This run uses the IHP SG13G2 PDK with a modified .lib file. The gates' delay, capacitance and power values were changed, so the results differ from those of the original IHP SG13G2. The other PDK files (.lef, .gds, wire RC) are unchanged.

[config.mk]
export PLATFORM = ihp-sg13g2
export DESIGN_NAME = packet_field_extractor
export DESIGN_NICKNAME = d
export VERILOG_FILES = /design/src/rtl/packet_field_extractor.sv
export SDC_FILE = /design/constraint.sdc
export NUM_CORES = 1
export LEC_CHECK = 0
export CAP_MARGIN = 25
export CORE_ASPECT_RATIO = 2
export CORE_MARGIN = 17
export CORE_UTILIZATION = 30
export CTS_BUF_LIST = sg13g2_buf_4 sg13g2_buf_8
export DETAILED_ROUTE_END_ITERATION = 6
export DONT_BUFFER_PORTS = 1
export LIB_FILES = /design/modified/sg13g2_stdcell_typ_1p20V_25C.lib
export SKIP_CTS_REPAIR_TIMING = 1
export SLEW_MARGIN = 10
export SYNTH_ARGS = -nofsm -noshare
export SYNTH_HDL_FRONTEND = slang
export SYNTH_SLANG_ARGS = --single-unit
[constraint.sdc]
create_clock -name clk -period 1.6 [get_ports clk]
set_input_delay 0.32 -clock clk [delete_from_list [all_inputs] [get_ports clk]]
set_output_delay 0.32 -clock clk [all_outputs]
set_load 0.02 [all_outputs]
[src/rtl/packet_field_extractor.sv]
// Parses serial EER-RL packets (header, dest, 6 payload words), filters and presents fields to the Q-table stage.
// Latency: last payload word accepted at edge N -> fields valid and qt_en high for the cycle after edge N.
// Backpressure: in_ready drops from the issue cycle until qt_done; stalled words stay in the upstream FIFO.
module packet_field_extractor #(
    parameter int WORD_WIDTH = 16,
    parameter int TIMEOUT    = 64,
    parameter int CNT_WIDTH  = 8
) (
    input  logic                  clk,
    input  logic                  nrst,
    input  logic [WORD_WIDTH-1:0] myNodeID,
    input  logic [WORD_WIDTH-1:0] in_data,
    input  logic                  in_valid,
    input  logic                  in_sop,
    output logic                  in_ready,
    output logic                  qt_en,
    input  logic                  qt_done,
    output logic [2:0]            fPacketType,
    output logic [WORD_WIDTH-1:0] fSourceID,
    output logic [WORD_WIDTH-1:0] fSourceHops,
    output logic [WORD_WIDTH-1:0] fClusterID,
    output logic [WORD_WIDTH-1:0] fEnergyLeft,
    output logic [WORD_WIDTH-1:0] fQValue,
    output logic [WORD_WIDTH-1:0] fKnownCH,
    output logic [CNT_WIDTH-1:0]  pkt_count,
    output logic [CNT_WIDTH-1:0]  drop_count
);

    typedef enum logic [2:0] {IDLE, DEST, PAYLOAD, ISSUE, WAIT_DONE} state_t;
    localparam int GAP_W = $clog2(TIMEOUT + 1);

    state_t                state, stateNext;
    logic [2:0]            typeSh;
    logic                  dropFlag, dropNext;
    logic [2:0]            idx;
    logic [GAP_W-1:0]      gapCnt;
    logic [WORD_WIDTH-1:0] srcSh, hopsSh, clusterSh, energySh, qSh;
    logic                  accept, sopAccept, hdrDrop, destBad, selfEcho;
    logic                  incDrop, loadOut, inPacket;

    assign in_ready  = (state == IDLE) || (state == DEST) || (state == PAYLOAD);
    assign qt_en     = (state == ISSUE);
    assign accept    = in_valid && in_ready;
    assign sopAccept = accept && in_sop;
    assign hdrDrop   = (in_data[WORD_WIDTH-1 -: 3] == 3'b000) || (in_data[WORD_WIDTH-1 -: 3] == 3'b111);
    assign destBad   = !((in_data == myNodeID) || (in_data == {WORD_WIDTH{1'b1}}));
    assign selfEcho  = (in_data == myNodeID);
    assign inPacket  = (state == DEST) || (state == PAYLOAD);

    always_comb begin
        stateNext = state;
        dropNext  = dropFlag;
        incDrop   = 1'b0;
        loadOut   = 1'b0;
        case (state)
            IDLE: begin
                if (sopAccept) begin
                    dropNext  = hdrDrop;
                    stateNext = DEST;
                end
            end
            DEST, PAYLOAD: begin
                if (sopAccept) begin
                    // a fresh header abandons the packet in flight and starts over
                    incDrop   = 1'b1;
                    dropNext  = hdrDrop;
                    stateNext = DEST;
                end else if (accept) begin
                    if (state == DEST) begin
                        dropNext  = dropFlag | destBad;
                        stateNext = PAYLOAD;
                    end else begin
                        if (idx == 3'd0) dropNext = dropFlag | selfEcho;
                        if (idx == 3'd5) begin
                            if (dropNext) begin
                                incDrop   = 1'b1;
                                stateNext = IDLE;
                            end else begin
                                loadOut   = 1'b1;
                                stateNext = ISSUE;
                            end
                        end
                    end
                end else if (gapCnt == GAP_W'(TIMEOUT - 1)) begin
                    incDrop   = 1'b1;
                    stateNext = IDLE;
                end
            end
            ISSUE:     stateNext = qt_done ? IDLE : WAIT_DONE;
            WAIT_DONE: if (qt_done) stateNext = IDLE;
            default:   stateNext = IDLE;
        endcase
    end

    always_ff @(posedge clk or negedge nrst) begin
        if (!nrst) begin
            state    <= IDLE;
            dropFlag <= 1'b0;
            typeSh   <= '0;
            idx      <= '0;
            gapCnt   <= '0;
        end else begin
            state    <= stateNext;
            dropFlag <= dropNext;
            if (sopAccept) typeSh <= in_data[WORD_WIDTH-1 -: 3];
            if (sopAccept || (accept && state == DEST)) idx <= '0;
            else if (accept && state == PAYLOAD)        idx <= idx + 3'd1;
            if (inPacket && !accept && (stateNext == state)) gapCnt <= gapCnt + 1'b1;
            else                                              gapCnt <= '0;
        end
    end

    always_ff @(posedge clk or negedge nrst) begin
        if (!nrst) begin
            srcSh     <= '0;
            hopsSh    <= '0;
            clusterSh <= '0;
            energySh  <= '0;
            qSh       <= '0;
        end else if (accept && !in_sop && state == PAYLOAD) begin
            case (idx)
                3'd0:    srcSh     <= in_data;
                3'd1:    hopsSh    <= in_data;
                3'd2:    clusterSh <= in_data;
                3'd3:    energySh  <= in_data;
                3'd4:    qSh       <= in_data;
                default: ;
            endcase
        end
    end

    // the final payload word bypasses the shadow so fields are valid in the issue cycle
    always_ff @(posedge clk or negedge nrst) begin
        if (!nrst) begin
            fPacketType <= '0;
            fSourceID   <= '0;
            fSourceHops <= '0;
            fClusterID  <= '0;
            fEnergyLeft <= '0;
            fQValue     <= '0;
            fKnownCH    <= '0;
            pkt_count   <= '0;
            drop_count  <= '0;
        end else begin
            if (loadOut) begin
                fPacketType <= typeSh;
                fSourceID   <= srcSh;
                fSourceHops <= hopsSh;
                fClusterID  <= clusterSh;
                fEnergyLeft <= energySh;
                fQValue     <= qSh;
                fKnownCH    <= in_data;
                if (pkt_count != {CNT_WIDTH{1'b1}}) pkt_count <= pkt_count + 1'b1;
            end
            if (incDrop && drop_count != {CNT_WIDTH{1'b1}}) drop_count <= drop_count + 1'b1;
        end
    end

endmodule
[ihp-sg13g2_excerpts/config.mk]
# From ihp-sg13g2/config.mk (excerpt)
# The design's config.mk overrides what is set with ?=.
export DONT_USE_CELLS += \
sg13g2_lgcp_1 \
sg13g2_sighold \
sg13g2_slgcp_1 \
sg13g2_dfrbp_2
export CORE_MARGIN ?= 17.5
export PLACE_DENSITY ?= 0.65
export MIN_ROUTING_LAYER    ?= Metal2
export MAX_ROUTING_LAYER    ?= Metal5
[ihp-sg13g2_excerpts/tech.lef]
# From ihp-sg13g2/lef/sg13g2_tech.lef (excerpt)
LAYER Metal2
  TYPE ROUTING ;
  DIRECTION VERTICAL ;
  PITCH 0.48 ;
  WIDTH 0.20 ;
END Metal2
LAYER Metal3
  TYPE ROUTING ;
  DIRECTION HORIZONTAL ;
  PITCH 0.42 ;
  WIDTH 0.20 ;
END Metal3
LAYER Metal4
  TYPE ROUTING ;
  DIRECTION VERTICAL ;
  PITCH 0.48 ;
  WIDTH 0.20 ;
END Metal4
LAYER Metal5
  TYPE ROUTING ;
  DIRECTION HORIZONTAL ;
  PITCH 0.42 ;
  WIDTH 0.20 ;
END Metal5
# From ihp-sg13g2/lef/sg13g2_stdcell.lef (excerpt)
SITE CoreSite
  CLASS CORE ;
  SIZE 0.48 BY 3.78 ;
END CoreSite
[ihp-sg13g2_excerpts/setRC.tcl]
# From ihp-sg13g2/setRC.tcl (excerpt)
# Resistance in kohm and capacitance in pF, per um of wire. Final timing uses extracted values instead.
set_layer_rc -layer Metal2 -resistance 2.53519E-03 -capacitance 1.69121E-04
set_layer_rc -layer Metal3 -resistance 1.54329E-03 -capacitance 1.82832E-04
set_layer_rc -layer Metal4 -resistance 6.31424E-04 -capacitance 1.66454E-04
set_layer_rc -layer Metal5 -resistance 6.84051E-04 -capacitance 8.57431E-05
set_wire_rc -signal -resistance 2.07259E-03 -capacitance 1.73072E-04
set_wire_rc -clock -resistance 2.48603E-03 -capacitance 1.44812E-04
[ihp-sg13g2_excerpts/modified/cells.lib]
/* modified .lib (not the original values) */
/* Excerpt of the modified library that the flow read. Cells: for some kinds of gate, the type with
   the most instances after synthesis of run 1. Some cells of the worst setup path after synthesis
   of run 1 are included. Some of that path's arcs have their delay table, with only the index
   points near the path's slews and loads. Where several tables fit an arc's edges, the slowest sets
   its delay; tables that set no delay on this path are left out. The other tables are samples, cut
   to their first index points. Everything else is left out. */
/* /design/modified/sg13g2_stdcell_typ_1p20V_25C.lib (modified) */
library (sg13g2_stdcell_typ_1p20V_25C) {
  delay_model : table_lookup;
  capacitive_load_unit (1,pf);
  leakage_power_unit : "1pW";
  time_unit : "1ns";
  voltage_unit : "1V";
  input_threshold_pct_fall : 50;
  input_threshold_pct_rise : 50;
  nom_voltage : 1.2;
  output_threshold_pct_fall : 50;
  output_threshold_pct_rise : 50;
  slew_lower_threshold_pct_fall : 20;
  slew_lower_threshold_pct_rise : 20;
  slew_upper_threshold_pct_fall : 80;
  slew_upper_threshold_pct_rise : 80;
  power_lut_template (POWER_7x7ds1) {
    variable_1 : input_transition_time;
    variable_2 : total_output_net_capacitance;
  }
  lu_table_template (TIMING_DELAY_7x7ds1) {
    variable_1 : input_net_transition;
    variable_2 : total_output_net_capacitance;
  }
  power_lut_template (passive_POWER_7x1ds1) {
    variable_1 : input_transition_time;
  }
  cell (sg13g2_a21oi_1) {
    area : 9.072;
    cell_leakage_power : 124.78;
    pin (Y) {
      direction : "output";
      function : "!((A1*A2)+B1)";
      max_capacitance : 0.3;
    }
    pin (A1) {
      direction : "input";
      capacitance : 0.00382768;
    }
    pin (A2) {
      direction : "input";
      capacitance : 0.00387285;
    }
    pin (B1) {
      direction : "input";
      capacitance : 0.00365543;
    }
  }
  cell (sg13g2_a221oi_1) {
    area : 14.5152;
    pin (Y) {
      direction : "output";
      function : "!((A1*A2)+(B1*B2)+C1)";
      max_capacitance : 0.3;
      timing () {
        related_pin : "A1";
        timing_sense : negative_unate;
        timing_type : combinational;
        when : "(A2 * B1 * !B2 * !C1)";
        cell_rise (TIMING_DELAY_7x7ds1) {
          index_1 ("0.174, 0.3294");
          index_2 ("0.001, 0.0234");
          values ( \
            "0.145522, 0.339108", \
            "0.172075, 0.377835" \
          );
        }
      }
    }
    pin (A1) {
      direction : "input";
      capacitance : 0.00376752;
    }
    pin (A2) {
      direction : "input";
      capacitance : 0.00381314;
    }
    pin (B1) {
      direction : "input";
      capacitance : 0.00371415;
    }
    pin (B2) {
      direction : "input";
      capacitance : 0.00383615;
    }
    pin (C1) {
      direction : "input";
      capacitance : 0.00362699;
    }
  }
  cell (sg13g2_and2_1) {
    area : 9.072;
    cell_leakage_power : 152.747;
    pin (X) {
      direction : "output";
      function : "(A*B)";
      max_capacitance : 0.3;
    }
    pin (A) {
      direction : "input";
      capacitance : 0.00322905;
    }
    pin (B) {
      direction : "input";
      capacitance : 0.00322087;
    }
  }
  cell (sg13g2_and4_1) {
    area : 14.5152;
    pin (X) {
      direction : "output";
      function : "(A*B*C*D)";
      max_capacitance : 0.3;
      timing () {
        related_pin : "B";
        timing_sense : positive_unate;
        timing_type : combinational;
        cell_rise (TIMING_DELAY_7x7ds1) {
          index_1 ("0.0186, 0.0966");
          index_2 ("0.001, 0.0234, 0.039");
          values ( \
            "0.125031, 0.206581, 0.250648", \
            "0.153905, 0.235734, 0.280263" \
          );
        }
      }
    }
    pin (A) {
      direction : "input";
      capacitance : 0.00300961;
    }
    pin (B) {
      direction : "input";
      capacitance : 0.00316965;
    }
    pin (C) {
      direction : "input";
      capacitance : 0.00316381;
    }
    pin (D) {
      direction : "input";
      capacitance : 0.00317392;
    }
  }
  cell (sg13g2_buf_1) {
    area : 7.2576;
    cell_leakage_power : 103.698;
    pin (X) {
      direction : "output";
      function : "A";
      max_capacitance : 0.3;
    }
    pin (A) {
      direction : "input";
      capacitance : 0.00271607;
    }
  }
  cell (sg13g2_buf_4) {
    area : 14.5152;
    pin (X) {
      direction : "output";
      function : "A";
      max_capacitance : 1.2;
      timing () {
        related_pin : "A";
        timing_sense : positive_unate;
        timing_type : combinational;
        cell_rise (TIMING_DELAY_7x7ds1) {
          index_1 ("0.0186, 0.0966, 0.174, 0.3294");
          index_2 ("0.001, 0.0936");
          values ( \
            "0.0644851, 0.13329", \
            "0.102431, 0.172312", \
            "0.129283, 0.201414", \
            "0.169275, 0.246289" \
          );
        }
      }
    }
    pin (A) {
      direction : "input";
      capacitance : 0.00444258;
    }
  }
  cell (sg13g2_dfrbpq_1) {
    area : 48.9888;
    cell_leakage_power : 587.093;
    pin (Q) {
      direction : "output";
      function : "IQ";
      max_capacitance : 0.3;
      timing () {
        related_pin : "CLK";
        timing_sense : non_unate;
        timing_type : rising_edge;
        cell_rise (TIMING_DELAY_7x7ds1) {
          index_1 ("0.0186, 0.0966, 0.174");
          index_2 ("0.001, 0.0234, 0.039");
          values ( \
            "0.143807, 0.203832, 0.243682", \
            "0.178372, 0.238926, 0.278883", \
            "0.201988, 0.26243, 0.302377" \
          );
        }
      }
    }
    pin (CLK) {
      direction : "input";
      capacitance : 0.00368367;
      internal_power () {
        rise_power (passive_POWER_7x1ds1) {
          index_1 ("0.0186, 0.0966, 0.174");
          values ( \
            "0.0106049, 0.0102341, 0.0102594" \
          );
        }
      }
    }
    pin (D) {
      direction : "input";
      capacitance : 0.00188809;
    }
    pin (RESET_B) {
      direction : "input";
      capacitance : 0.00676526;
    }
    ff (IQ,IQN) {
      clear : "RESET_B'";
      clocked_on : "CLK";
      next_state : "D";
    }
  }
  cell (sg13g2_inv_1) {
    area : 5.4432;
    cell_leakage_power : 76.8639;
    pin (Y) {
      direction : "output";
      function : "!(A)";
      max_capacitance : 0.3;
      timing () {
        related_pin : "A";
        timing_sense : negative_unate;
        timing_type : combinational;
        cell_rise (TIMING_DELAY_7x7ds1) {
          index_1 ("0.0186, 0.0966");
          index_2 ("0.001, 0.0234, 0.039");
          values ( \
            "0.0263228, 0.108668, 0.164015", \
            "0.0509868, 0.163045, 0.220598" \
          );
        }
      }
    }
    pin (A) {
      direction : "input";
      capacitance : 0.00318287;
    }
  }
  cell (sg13g2_mux2_1) {
    area : 18.144;
    cell_leakage_power : 246.339;
    pin (X) {
      direction : "output";
      function : "(!S*A0)+(S*A1)";
      max_capacitance : 0.3;
      timing () {
        related_pin : "A0";
        timing_sense : positive_unate;
        timing_type : combinational;
        cell_rise (TIMING_DELAY_7x7ds1) {
          index_1 ("0.0186, 0.0966, 0.174");
          index_2 ("0.001, 0.0234, 0.039");
          values ( \
            "0.087094, 0.164946, 0.213881", \
            "0.126244, 0.204463, 0.253504", \
            "0.152886, 0.232089, 0.281288" \
          );
        }
      }
      internal_power () {
        related_pin : "S";
        rise_power (POWER_7x7ds1) {
          index_1 ("0.0186, 0.0966");
          index_2 ("0.001, 0.0234, 0.039");
          values ( \
            "0.0163382, 0.0170233, 0.0170728", \
            "0.0161738, 0.0168241, 0.0169292" \
          );
        }
      }
    }
    pin (A0) {
      direction : "input";
      capacitance : 0.00322544;
    }
    pin (A1) {
      direction : "input";
      capacitance : 0.00334615;
    }
    pin (S) {
      direction : "input";
      capacitance : 0.00585836;
    }
  }
  cell (sg13g2_nand4_1) {
    area : 10.8864;
    cell_leakage_power : 110.802;
    pin (Y) {
      direction : "output";
      function : "!(A*B*C*D)";
      max_capacitance : 0.3;
      timing () {
        related_pin : "D";
        timing_sense : negative_unate;
        timing_type : combinational;
        cell_fall (TIMING_DELAY_7x7ds1) {
          index_1 ("0.0186, 0.0966");
          index_2 ("0.001, 0.0234");
          values ( \
            "0.0771494, 0.242628", \
            "0.101178, 0.269686" \
          );
        }
      }
    }
    pin (A) {
      direction : "input";
      capacitance : 0.00407686;
    }
    pin (B) {
      direction : "input";
      capacitance : 0.00427468;
    }
    pin (C) {
      direction : "input";
      capacitance : 0.00430128;
    }
    pin (D) {
      direction : "input";
      capacitance : 0.00425906;
    }
  }
  cell (sg13g2_nor2_1) {
    area : 7.2576;
    cell_leakage_power : 84.582;
    pin (Y) {
      direction : "output";
      function : "!(A+B)";
      max_capacitance : 0.3;
      timing () {
        related_pin : "A";
        timing_sense : negative_unate;
        timing_type : combinational;
        cell_rise (TIMING_DELAY_7x7ds1) {
          index_1 ("0.0186, 0.0966");
          index_2 ("0.001, 0.0234");
          values ( \
            "0.0348168, 0.143521", \
            "0.0544568, 0.169353" \
          );
        }
      }
    }
    pin (A) {
      direction : "input";
      capacitance : 0.00325353;
    }
    pin (B) {
      direction : "input";
      capacitance : 0.00312339;
    }
  }
  cell (sg13g2_o21ai_1) {
    area : 9.072;
    cell_leakage_power : 112.71;
    pin (Y) {
      direction : "output";
      function : "!((A1+A2)*B1)";
      max_capacitance : 0.3;
      timing () {
        related_pin : "A1";
        timing_sense : negative_unate;
        timing_type : combinational;
        cell_rise (TIMING_DELAY_7x7ds1) {
          index_1 ("0.0186, 0.0966");
          index_2 ("0.001, 0.0234");
          values ( \
            "0.0614942, 0.205737", \
            "0.0877204, 0.235549" \
          );
        }
      }
    }
    pin (A1) {
      direction : "input";
      capacitance : 0.00387728;
    }
    pin (A2) {
      direction : "input";
      capacitance : 0.00384169;
    }
    pin (B1) {
      direction : "input";
      capacitance : 0.00369107;
    }
  }
  cell (sg13g2_or3_1) {
    area : 12.7008;
    cell_leakage_power : 109.731;
    pin (X) {
      direction : "output";
      function : "(A+B+C)";
      max_capacitance : 0.3;
      timing () {
        related_pin : "A";
        timing_sense : positive_unate;
        timing_type : combinational;
        cell_rise (TIMING_DELAY_7x7ds1) {
          index_1 ("0.0186, 0.0966, 0.174");
          index_2 ("0.001, 0.0234, 0.039");
          values ( \
            "0.0581008, 0.118977, 0.158316", \
            "0.0948978, 0.156129, 0.195432", \
            "0.119915, 0.182129, 0.221398" \
          );
        }
      }
    }
    pin (A) {
      direction : "input";
      capacitance : 0.00246452;
    }
    pin (B) {
      direction : "input";
      capacitance : 0.00240125;
    }
    pin (C) {
      direction : "input";
      capacitance : 0.00228293;
    }
  }
  cell (sg13g2_xnor2_1) {
    area : 14.5152;
    cell_leakage_power : 142.18;
    pin (Y) {
      direction : "output";
      function : "!(A^B)";
      max_capacitance : 0.3;
      timing () {
        related_pin : "B";
        timing_sense : positive_unate;
        timing_type : combinational;
        when : "A";
        cell_fall (TIMING_DELAY_7x7ds1) {
          index_1 ("0.0966, 0.174");
          index_2 ("0.001, 0.0234");
          values ( \
            "0.146581, 0.278646", \
            "0.175895, 0.309591" \
          );
        }
      }
      internal_power () {
        related_pin : "B";
        rise_power (POWER_7x7ds1) {
          index_1 ("0.0186, 0.0966");
          index_2 ("0.001, 0.0234");
          values ( \
            "0.0113752, 0.0113279", \
            "0.010893, 0.0111184" \
          );
        }
      }
    }
    pin (A) {
      direction : "input";
      capacitance : 0.00736454;
    }
    pin (B) {
      direction : "input";
      capacitance : 0.00666569;
    }
  }
}
Results with the modified .lib:
## Word level (Yosys, flattened, before mapping)

Index checks and enable logic that the tools add are counted.

- Word-level logic and storage cells: 110
- Register bits: 212

- Add/subtract/negate cells: 4
- Bitwise gates (word level): 2
- Equal/unequal tests: 18
- Reduce and logical (&&, ||, !) cells: 31
- Multiplexer cells: 36

Operators with widths:

| kind | number |
|---|---|
| two-way mux 3 bit | 10 |
| two-way mux 1 bit | 22 |
| adder 8 x 1 -> 8 bit (second input constant) | 2 |
| == test 16 bit | 1 |
| == test 16 bit (second input constant) | 1 |
| != test 8 bit (second input constant) | 2 |
| == test 3 x 2 -> 1 bit (second input constant) | 4 |
| == test 3 bit (second input constant) | 4 |
| case mux 3 bit (4 select lines) | 1 |
| AND reduction 2 bit | 6 |
| logical AND 1 bit | 9 |
| zero test 3 bit | 3 |
| adder 7 x 1 -> 7 bit (second input constant) | 1 |
| == test 7 x 6 -> 1 bit (second input constant) | 1 |
| two-way mux 7 bit | 1 |
| == test 3 x 1 -> 1 bit (second input constant) | 2 |
| logical OR 1 bit | 6 |
| nonzero test 2 bit | 2 |
| adder 3 x 1 -> 3 bit (second input constant) | 1 |
| == test 3 bit | 1 |
| zero test 1 bit | 3 |
| != test 3 bit (second input constant) | 1 |
| AND reduction 3 bit | 1 |
| two-way mux 2 bit | 1 |
| other kinds (4) | 5 |

## Logic depth before layout (Yosys ltp)

Gate-level depths: netlist of run 1.

- Word-level depth: 16
- Mapped depth: 8
- Mapped depth without buffers: 5

## Worst setup path before layout of run 1

Ideal clock, no wire load.

- Path kind: flip-flop to flip-flop
- Start point: register gapCnt[0]
- End point: register drop_count[3]
- Required time: 1.478 ns
- Library setup time: 0.122 ns
- Slack: 0.237 ns
- Arrival time: 1.241 ns
- Buffers on the path: 2
- Cell stages (with the launch flop): 8
- Clock period less this slack: 1.363 ns
- Cell sequence: dfrbpq_1 -> and4_1 -> buf_8 -> nand4_1 -> a221oi_1 -> buf_4 -> nand4_1 -> xnor2_1

- Word-level cells in the longest chain between the ends: 6

Ends and longest elaborated chain:

| what | RTL line | RTL |
|---|---|---|
| start, declared | 36 | `logic [GAP_W-1:0] gapCnt;` |
| start signal, assigned | 108 | `if (inPacket && !accept && (stateNext == state)) gapCnt <= gapCnt + 1'b1;` |
| == test 7 x 6 -> 1 bit | 84 | `end else if (gapCnt == GAP_W'(TIMEOUT - 1)) begin` |
| two-way mux 1 bit | 84 |  |
| two-way mux 1 bit | 68 | `end else if (accept) begin` |
| two-way mux 1 bit | 63 | `if (sopAccept) begin` |
| two-way mux 1 bit | 55 | `case (state)` |
| logical AND 1 bit | 155 | `if (incDrop && drop_count != {CNT_WIDTH{1'b1}}) drop_count <= drop_count + 1'b1;` |
| end signal, assigned | 155 |  |
| end, declared | 26 | `output logic [CNT_WIDTH-1:0] drop_count` |

No other way between the ends.
A chain may end at the register's enable or synchronous reset.

## Worst setup path in the final report of run 1

Ends and elaborated chain as after synthesis.

## Cells and area after synthesis of run 1, for the excerpt's cell types

Cells by type:

| cell type | number | area of all instances (sq um) |
|---|---|---|
| dfrbpq_1 | 212 | 10385.6 |
| mux2_1 | 185 | 3356.6 |
| xnor2_1 | 30 | 435.5 |
| buf_1 | 21 | 152.4 |
| nor2_1 | 18 | 130.6 |
| nand4_1 | 14 | 152.4 |
| a21oi_1 | 9 | 81.6 |
| inv_1 | 7 | 38.1 |
| and2_1 | 6 | 54.4 |
| buf_4 | 3 | 43.5 |
| o21ai_1 | 3 | 27.2 |
| and4_1 | 2 | 29.0 |
| or3_1 | 2 | 25.4 |
| a221oi_1 | 1 | 14.5 |
| types not in the excerpt (17) | 89 | 889.1 |
| total | 602 | 15816.1 |

## Cell delays on the worst setup path before layout of run 1

Ideal clock, no wire load.

- Path kind: flip-flop to flip-flop
- Launch clock arrival: 0.0000 ns

Arc by arc:

| cell type | timing arc | edges | input transition (ns) | load capacitance (pF) | cell delay (ns) |
|---|---|---|---|---|---|
| dfrbpq_1 | CLK to Q | rise to rise | 0.0000 | 0.0220 | 0.1916 |
| and4_1 | B to X | rise to rise | 0.0898 | 0.0104 | 0.1859 |
| buf_8 | A to X | rise to rise | 0.0663 | 0.0199 | 0.0787 |
| nand4_1 | D to Y | rise to fall | 0.0234 | 0.0147 | 0.1798 |
| a221oi_1 | A1 to Y | fall to rise | 0.1835 | 0.0046 | 0.1786 |
| buf_4 | A to X | rise to rise | 0.1214 | 0.0350 | 0.1370 |
| nand4_1 | D to Y | rise to fall | 0.0500 | 0.0066 | 0.1288 |
| xnor2_1 | B to Y | fall to fall | 0.1184 | 0.0019 | 0.1602 |

- Arrival time: 1.2406 ns
- Required time: 1.4779 ns
- Slack: 0.2374 ns

Results with the modified .lib:
==> results_dict.tcl, run 1 <==
set metrics [dict create \
    outcome "finished clean" \
    insertion_delay_ps 260 \
    synth_cell_type_count 31 \
    setup-violations-final 0 \
    power.leakage_nw 2250 \
    synth_most_common_cell "dfrbpq_1" \
    area_delta_synth_final_pct 4.89 \
    yosysWarnings 1 \
    cts_tree "built" \
    final_nets 667 \
    numCtsBuffers 32 \
    initial_utilization_pct 30.4 \
    core_area_um2 52000 \
    finalHoldViolCount 0 \
    grt_start_max_net_pins 213 \
    yosys-top-cells-count "212 x dfrbpq_1, 185 x mux2_1, 30 x xnor2_1, 21 x buf_1, 20 x buf_2" \
    grt_usage_pct 5.65 \
    hpwl_um 20600 \
    min_path_type "in -> reg" \
    n_tap_cell 0 \
    gr-total-overflow 0 \
    power_density_nw_per_um2 753 \
    row_count 85 \
    timing.fmax_ghz 0.689 \
    htree_levels 2 \
    drt_iter0_markers 166 \
    synth_area_um2 15800 \
    netlist_instances 602 \
    final_core_util_pct 31.9 \
    gr-usage-metal2_pct 14.2 \
    drc 0 \
    cts_root_buf "buf_8" \
    critical_path_class "reg -> reg" \
    first_pass_iters 4 \
    antenna_found_initial 0 \
    synth_top_area_share_pct 65.7 \
    placedCellCount 596 \
    syn-num-nets 639 \
    seq_area_frac_synth_pct 65.7 \
    ys_ff_latch 212 \
    synth_area_leaders "dfrbpq_1 66%, mux2_1 21%, xnor2_1 2.8%" \
    worst_ep_required_time_ps 1740 \
    drv_slew 0 \
    fin_cells 630 \
    ir_worst_vdd_mv 10.9 \
    drv_cap 0 \
    grt_use_metal3_pct 8.99 \
    cts_num_sinks 212 \
    worst_pin_slew_ps 388 \
    grt_pass1_vias 4843 \
    wl_metal4_um 44 \
    metal4_usage_pct 0 \
    ioPinCount 154 \
    chipWidth_um 196 \
    grt_busiest_layer "Metal2" \
    finalCritPeriodShare_pct 90.8 \
    cts_max_path_buffers 3 \
    setup_tns_ps 0 \
    fp.dieH_um 359 \
    clkTransAtPathRegs_ps 30 \
    critPathMaxFanout 8 \
    wl_um 29500 \
    skew_ps 8.07 \
    grt_pass1_wl_um 43100 \
    max_slew_margin_pct 84.5 \
    rsz0062_at_grt "false" \
    gp_congestion 0.520 \
    cp-end-kind "flip-flop" \
    synth_top_flop_cell "dfrbpq_1" \
    vias_per_cell 6.91 \
    layout-drive-gt1-share_pct 8.73 \
    ant_nets 0 \
    insertedDiodeCount 0 \
    vias 4354 \
    drt-metal2-wl_um 16000 \
    avgSynthCellArea_um2 26.3 \
    cp-start-kind "flip-flop" \
    synth_largest_area_cell "dfrbpq_1" \
    cp.arrival_ps 1590 \
    min_period_ps 1450 \
    dr_wl_metal3_um 13400 \
    dieArea_um2 70400 \
    portBuffers 0 \
    avgRoutedWirePerCell_um 46.9 \
    drv_fanout 0 \
]
==> stage by stage <==
step	area, µm²	hold slack [ps]	total power [mW]	setup slack, ps
floorplan	15800	266	8.58	237
global placement	15800	275	8.68	101
detailed placement	15800	278	8.70	74.0
CTS	16600	73.2	12.6	130
global route	16600	54.7	12.9	28.7
finish	16600	107	12.5	148
==> cell type report <==
class	instances	area, µm²
Clock buffer	33	778
Clock inverter	1	10.9
Sequential cell	212	10400
Fill cell	3199	35400
Inverter	7	38.1
Timing Repair Buffer	39	385
Multi-Input combinational cell	338	4990
==> sequential cells by signal, indices dropped and copies added, names as in the netlist, 7 cells and up <==
name / cells
srcSh: 16
clusterSh: 16
energySh: 16
fSourceHops: 16
hopsSh: 16
fClusterID: 16
qSh: 16
gapCnt: 7
fQValue: 16
fSourceID: 16
drop_count: 8
fKnownCH: 16
pkt_count: 8
fEnergyLeft: 16
==> report_power, final <==
part	internal (mW)	switching, mW
clock	2.33	1.54
combinational	0.555	0.304
sequential	7.48	0.277
==> cell usage in the layout (no fill, tap or decap), drive strengths merged <==
cell type | synthesis | routed
buf | 45 | 72
a21o | 1 | 1
and4 | 2 | 2
xor2 | 7 | 7
nor4 | 5 | 5
nor2b | 7 | 7
or4 | 1 | 1
nor3 | 6 | 6
nand4 | 14 | 14
mux2 | 185 | 185
xnor2 | 30 | 30
and3 | 3 | 3
nand3 | 13 | 13
nand2b | 8 | 8
or3 | 2 | 2
o21ai | 3 | 3
a221oi | 1 | 1
dfrbpq | 212 | 212
and2 | 6 | 6
a21oi | 10 | 10
inv | 7 | 8
nand2 | 15 | 15
nand3b | 1 | 1
nor2 | 18 | 18
==> per-layer routing <==
metal,part of all wire (%),vias up
Metal4,0.15,0
Metal1,-,2317
Metal3,46,19
Metal2,54,2018
Metal5,0,-
==> path summary, 6_finish.rpt <==
check                      startpoint       endpoint  slack (ps)  cells after the start
max                         gapCnt[0]  drop_count[3]         150                      6
min                           qt_done       state[2]         110                      1
max reg2reg                 gapCnt[0]  drop_count[3]         150                      6
min reg2reg                 gapCnt[6]      gapCnt[6]         290                      2
max in group asynchronous        nrst     hopsSh[10]        1130                      0
min in group asynchronous        nrst    fKnownCH[2]         180                      0
==> worst max-delay path, cell delays in order (launching register included) <==
cell and delay, ps:
dfrbpq_1 220, and4_1 240, nand4_1 170, a221oi_1 170, buf_1 190, nand4_1 170, xnor2_1 170
==> logic make-up (layout without fill, tap and decap cells) <==
kind of cell	after synthesis	count (layout)	synth area share, %
compound gates	15	15	0.952
xor+xnor	37	37	3.40
buf+inv	52	80	2.78
flops	212	212	65.7
mux	185	185	21.2
simple gates	101	101	5.99
Note: power is estimated with default switching activity, not from simulation.
==> run 2: changes to the inputs <==
--- a/config.mk
+++ b/config.mk
@@ -8,11 +8,12 @@
 export CAP_MARGIN = 25
 export CORE_ASPECT_RATIO = 2
 export CORE_MARGIN = 17
-export CORE_UTILIZATION = 30
+export CORE_UTILIZATION = 50
 export CTS_BUF_LIST = sg13g2_buf_4 sg13g2_buf_8
 export DETAILED_ROUTE_END_ITERATION = 6
 export DONT_BUFFER_PORTS = 1
 export LIB_FILES = /design/modified/sg13g2_stdcell_typ_1p20V_25C.lib
+export PLACE_DENSITY = 0.69
 export SKIP_CTS_REPAIR_TIMING = 1
 export SLEW_MARGIN = 10
 export SYNTH_ARGS = -nofsm -noshare
Results with the modified .lib:
==> run 2 against run 1 <==
  * Critical endpoint is now energySh[9]
  * Routed wire length down 2.9%
  * Register-to-register slack worse by 30 ps
  * Critical path depth unchanged
  * Die area down 35%
  * Highest routed layer unchanged
==> results_dict.tcl, run 2 (same netlist as run 1, synthesis figures left out) <==
set metrics [dict create \
    setup_tns_ps 0 \
    grt_use_metal3_pct 12.7 \
    rsz0062_at_grt "false" \
    insertion_delay_ps 250 \
    grt_pass1_wl_um 42300 \
    cts_num_sinks 212 \
    numCtsBuffers 32 \
    timing.fmax_ghz 0.676 \
    row_count 66 \
    vias_per_cell 7.43 \
    metal4_usage_pct 0.0299 \
    grt_busiest_layer "Metal2" \
    max_slew_margin_pct 80.4 \
    power_density_nw_per_um2 755 \
    cp.arrival_ps 1620 \
    gr-total-overflow 0 \
    crit_path_max_incr_delay_ps 280 \
    r2r_slack_ps 120 \
    switching_share_pct 16.8 \
    power.internal_mw 10.4 \
    first_pass_iters 4 \
    layout-drive-gt1-share_pct 8.10 \
    critPathCapture "energySh[9]" \
    min_path_type "in -> reg" \
    power.leakage_nw 1010 \
    outcome "finished clean" \
    worst_pin_slew_ps 490 \
    drt_iter0_markers 287 \
    drc 0 \
    switchingPower_mw 2.10 \
    path_depth 6 \
    setup-violations-final 0 \
    insertedDiodeCount 0 \
    nFillCells 1549 \
    drt-metal2-wl_um 15600 \
    drv_fanout 0 \
    r2r_cells 6 \
    critical_path_class "reg -> reg" \
    finalHoldViolCount 0 \
    gr-usage-metal2_pct 21.8 \
    ioPinCount 154 \
    cp-start-kind "flip-flop" \
    critPathMaxFanout 8 \
    placedCellCount 596 \
    antenna_found_initial 0 \
    n_tap_cell 0 \
    drv_slew 0 \
    critPathBufInv 1 \
    cts_max_path_buffers 3 \
    finalCritPeriodShare_pct 92.5 \
    worst_ep_required_time_ps 1740 \
    power.share.combinational_pct 7.2 \
    startpoint "state[2]" \
    fin_cells 630 \
    avgRoutedWirePerCell_um 45.5 \
    grt_start_max_net_pins 213 \
    clock_power_share_pct 30.6 \
    hpwl_um 20600 \
    cts_tree "built" \
    skew_ps 12.3 \
    final_common_cell "dfrbpq_1" \
    crit_family "simple AND/OR/NAND/NOR gates" \
    chipWidth_um 160 \
    min_period_ps 1480 \
    critPathSlowestCell "nand3_1" \
    hold_slack_ps 115 \
    crit_chain "nand2b_1 -> nor3_2 -> nor2b_2 -> nand3_1 -> buf_2 -> mux2_1" \
    fp.dieH_um 286 \
    setup_ws_ps 120 \
    vias 4679 \
    dieArea_um2 45600 \
    ant_nets 0 \
    final_nets 667 \
    final_cell_mix "212 x dfrbpq_1, 185 x mux2_1, 33 x buf_8" \
    initial_utilization_pct 50.6 \
    drv_cap 0 \
    htree_levels 2 \
    grt_pass1_vias 5007 \
    clkTransAtPathRegs_ps 30 \
    final_core_util_pct 52.9 \
    ir_worst_vdd_mv 9.20 \
    wl_um 28700 \
    grt_usage_pct 8.38 \
    hold-path-cell-count 1 \
    reg2reg_to "energySh[9]" \
    wl_metal4_um 347 \
    r2r_start "state[2]" \
    cp-end-kind "flip-flop" \
    area_delta_synth_final_pct 4.47 \
    gp_congestion 0.532 \
    cts_root_buf "buf_8" \
    portBuffers 0 \
    core_area_um2 31300 \
    dp_slack_ps 54.7 \
    dr_wl_metal3_um 12800 \
    pwr-share-seq_pct 62.2 \
]
## run 2: cell count changes in the layout (fill, tap and decap cells not counted)
cell / change
buf_1: +6
buf_4: -6
buf_2: +2
buf_8: -2
nand2_1: -1
nand2_2: +1
nor2b_1: -1
nor2b_2: +1
## run 2: layout make-up
type,count,area (µm²),share of cell area (%)
flip-flops and latches,212,10400,62.9
multi-input cells,338,5000,30.3
clock buffers,33,778,4.71
repair buffers,39,312,1.89
inverters,7,38.1,0.231
clock inverters,1,10.9,0.0659
## run 2: worst register-to-register path, stage by stage, from the launching register on
cell	delay [ps]
dfrbpq_1	240
nand2b_1	130
nor3_2	140
nor2b_2	190
nand3_1	280
buf_2	210
mux2_1	180
## run 2: power by group through the flow
stage	Sequential, mW	Clock [mW]	Combinational (mW)
after floorplan	7.73	0	0.843
after global placement	7.80	0	0.857
after detailed placement	7.83	0	0.887
after CTS	7.76	3.84	0.888
after global routing	7.79	4.03	0.952
final	7.76	3.82	0.900
## run 2: worst min path at each step
stage	start	end
5_1_grt	qt_done	state[2]
6_report	qt_done	state[2]
2_1_floorplan	gapCnt[6]	gapCnt[6]
4_1_cts	qt_done	state[2]
3_5_place_dp	gapCnt[6]	gapCnt[6]
3_3_place_gp	gapCnt[0]	gapCnt[0]
## run 2: metal layers
layer	vias up	part of all wire (%)
Metal5	-	0
Metal4	0	1.2
Metal3	67	45
Metal2	2288	54
Metal1	2324	-
## run 2: metrics by stage
stage | power [mW] | area [µm²]
final | 12.5 | 16500
after global routing | 12.8 | 16500
after CTS | 12.5 | 16500
after detailed placement | 8.72 | 15700
after global placement | 8.66 | 15700
after floorplan | 8.58 | 15800
==> run 3: changes to the inputs <==
--- a/config.mk
+++ b/config.mk
@@ -13,7 +13,7 @@
 export DETAILED_ROUTE_END_ITERATION = 6
 export DONT_BUFFER_PORTS = 1
 export LIB_FILES = /design/modified/sg13g2_stdcell_typ_1p20V_25C.lib
-export PLACE_DENSITY = 0.69
+export PLACE_DENSITY = 0.71
 export SKIP_CTS_REPAIR_TIMING = 1
 export SLEW_MARGIN = 10
 export SYNTH_ARGS = -nofsm -noshare
==> constraint.sdc (replaced) <==
create_clock -name clk -period 1.35 [get_ports clk]
set_input_delay 0.27 -clock clk [delete_from_list [all_inputs] [get_ports clk]]
set_output_delay 0.27 -clock clk [all_outputs]
set_load 0.02 [all_outputs]
Results with the modified .lib:
==> run 3 against run 2 <==
  * Non-clock buffer count rose by 11
  * Combinational power rose by 27%
  * Power rose by 18%
  * Via count fell by 0.36%
  * Sequential power rose by 18%
  * First-iteration DRC count fell by 13%
  * Clock power rose by 17%
  * Final area rose by 0.97%
  * Sequential share of layout area fell by 0.57 points
  * Clock skew fell by 8.3 ps
  * Clock-buffer cell count did not move
  * Critical endpoint is now drop_count[3]
  * Largest power group unchanged
==> results_dict.tcl, run 3 (same netlist as run 1, synthesis figures left out) <==
set metrics [dict create \
    pwr-share-seq_pct 62.0 \
    clock_power_share_pct 30.3 \
    gp_congestion 0.537 \
    initial_utilization_pct 50.6 \
    htree_levels 2 \
    nFillCells 1551 \
    fin_cells 641 \
    antenna_found_initial 0 \
    layout-drive-gt1-share_pct 9.98 \
    cts_tree "built" \
    rsz0062_at_grt "true" \
    min_path_type "in -> reg" \
    r2r_start "gapCnt[3]" \
    setup_ws_ps 70.5 \
    power_density_nw_per_um2 885 \
    multi_input_area_um2 5000 \
    skew_ps 3.93 \
    setup_tns_ps 0 \
    cp.arrival_ps 1400 \
    r2r_slack_ps 70 \
    power.leakage_nw 1000 \
    wl_um 28100 \
    chipWidth_um 160 \
    grt_use_metal3_pct 12.3 \
    fp.dieH_um 286 \
    first_pass_iters 5 \
    max_slew_margin_pct 87.5 \
    worst_ep_required_time_ps 1480 \
    insertedDiodeCount 0 \
    row_count 66 \
    cp-end-kind "flip-flop" \
    vias 4662 \
    ir_worst_vdd_mv 9.23 \
    metal4_usage_pct 0 \
    area_delta_synth_final_pct 5.48 \
    dp_slack_ps 51.4 \
    grt_pass1_vias 5059 \
    worst_pin_slew_ps 313 \
    core_area_um2 31300 \
    cts_max_path_buffers 3 \
    finalHoldViolCount 0 \
    drv_fanout 0 \
    ioPinCount 154 \
    portBuffers 0 \
    insertion_delay_ps 240 \
    finalCritPeriodShare_pct 94.8 \
    gr-total-overflow 0 \
    critPathMaxFanout 8 \
    numCtsBuffers 32 \
    final_nets 678 \
    reg2reg_to "drop_count[3]" \
    dieArea_um2 45600 \
    hold-path-cell-count 1 \
    grt_busiest_layer "Metal2" \
    hpwl_um 20600 \
    cp-start-kind "flip-flop" \
    drv_slew 0 \
    switchingPower_mw 2.45 \
    gr-usage-metal2_pct 21.8 \
    timing.fmax_ghz 0.782 \
    switching_share_pct 16.6 \
    hp-start "qt_done" \
    critical_path_class "reg -> reg" \
    cts_num_sinks 212 \
    setup-violations-final 0 \
    outcome "finished clean" \
    ant_nets 0 \
    drc 0 \
    grt_pass1_wl_um 41900 \
    grt_start_max_net_pins 213 \
    final_cell_mix "209 x dfrbpq_1, 185 x mux2_1, 35 x buf_8" \
    power.share.combinational_pct 7.7 \
    drt_iter0_markers 250 \
    r2r_cells 6 \
    drv_cap 0 \
    vias_per_cell 7.27 \
    power.internal_mw 12.3 \
    grt_usage_pct 8.23 \
    p_total_mw 14.8 \
    placedCellCount 606 \
    cts_root_buf "buf_8" \
    clkTransAtPathRegs_ps 30 \
    avgRoutedWirePerCell_um 43.9 \
    min_period_ps 1280 \
    final_common_cell "dfrbpq_1" \
    hold_end "state[2]" \
    n_tap_cell 0 \
    seqCellArea_um2 10400 \
]
-- run 3: cell count changes in the layout (fill, tap and decap cells not counted), sizes merged --
cell / change
buf: +11
-- run 3: layer usage --
metal | vias to the layer above | routed length, µm
Metal3 | 92 | 12200
Metal1 | 2346 | -
Metal5 | - | 4
Metal2 | 2222 | 15200
Metal4 | 2 | 674
-- run 3: power by group through the flow --
stage / sequential [mW] / combinational (mW) / clock, mW
detailed placement: 9.24 / 1.12 / 0
floorplan: 9.16 / 0.999 / 0
CTS: 9.16 / 1.12 / 4.53
finish: 9.16 / 1.14 / 4.48
global route: 9.20 / 1.22 / 4.74
global placement: 9.22 / 1.07 / 0
-- run 3: cell type report --
type / instances / share of cell area (%)
flip-flops and latches: 212 / 62.3
multi-input cells: 338 / 30.0
clock buffers: 33 / 4.67
repair buffers: 50 / 2.79
inverters: 7 / 0.228
clock inverters: 1 / 0.0653
-- run 3: how the worst max path moves through the flow --
stage,start,to,cells after the start
floorplan,gapCnt[0],drop_count[3],7
global placement,in_data[9],dropFlag,5
detailed placement,gapCnt[2],drop_count[3],6
CTS,idx[0],fSourceID[9],7
global route,state[0],energySh[9],7
finish,gapCnt[3],drop_count[3],6
-- run 3: metrics by stage --
step           utilization [%]  instance area [µm²]  hold slack, ps
3_3_place_gp              50.8                15900             278
4_1_cts                   53.3                16700            54.3
3_5_place_dp              50.8                15900             308
5_1_grt                   53.4                16700            47.7
6_report                  53.4                16700            70.4
2_1_floorplan                -                15800             266
-- run 3: worst max-delay path: stages (launching register included) --
cell,delay [ps]
dfrbpq_2,180
and4_1,180
nand4_1,130
a221oi_1,180
buf_2,150
nand4_1,160
xnor2_1,180
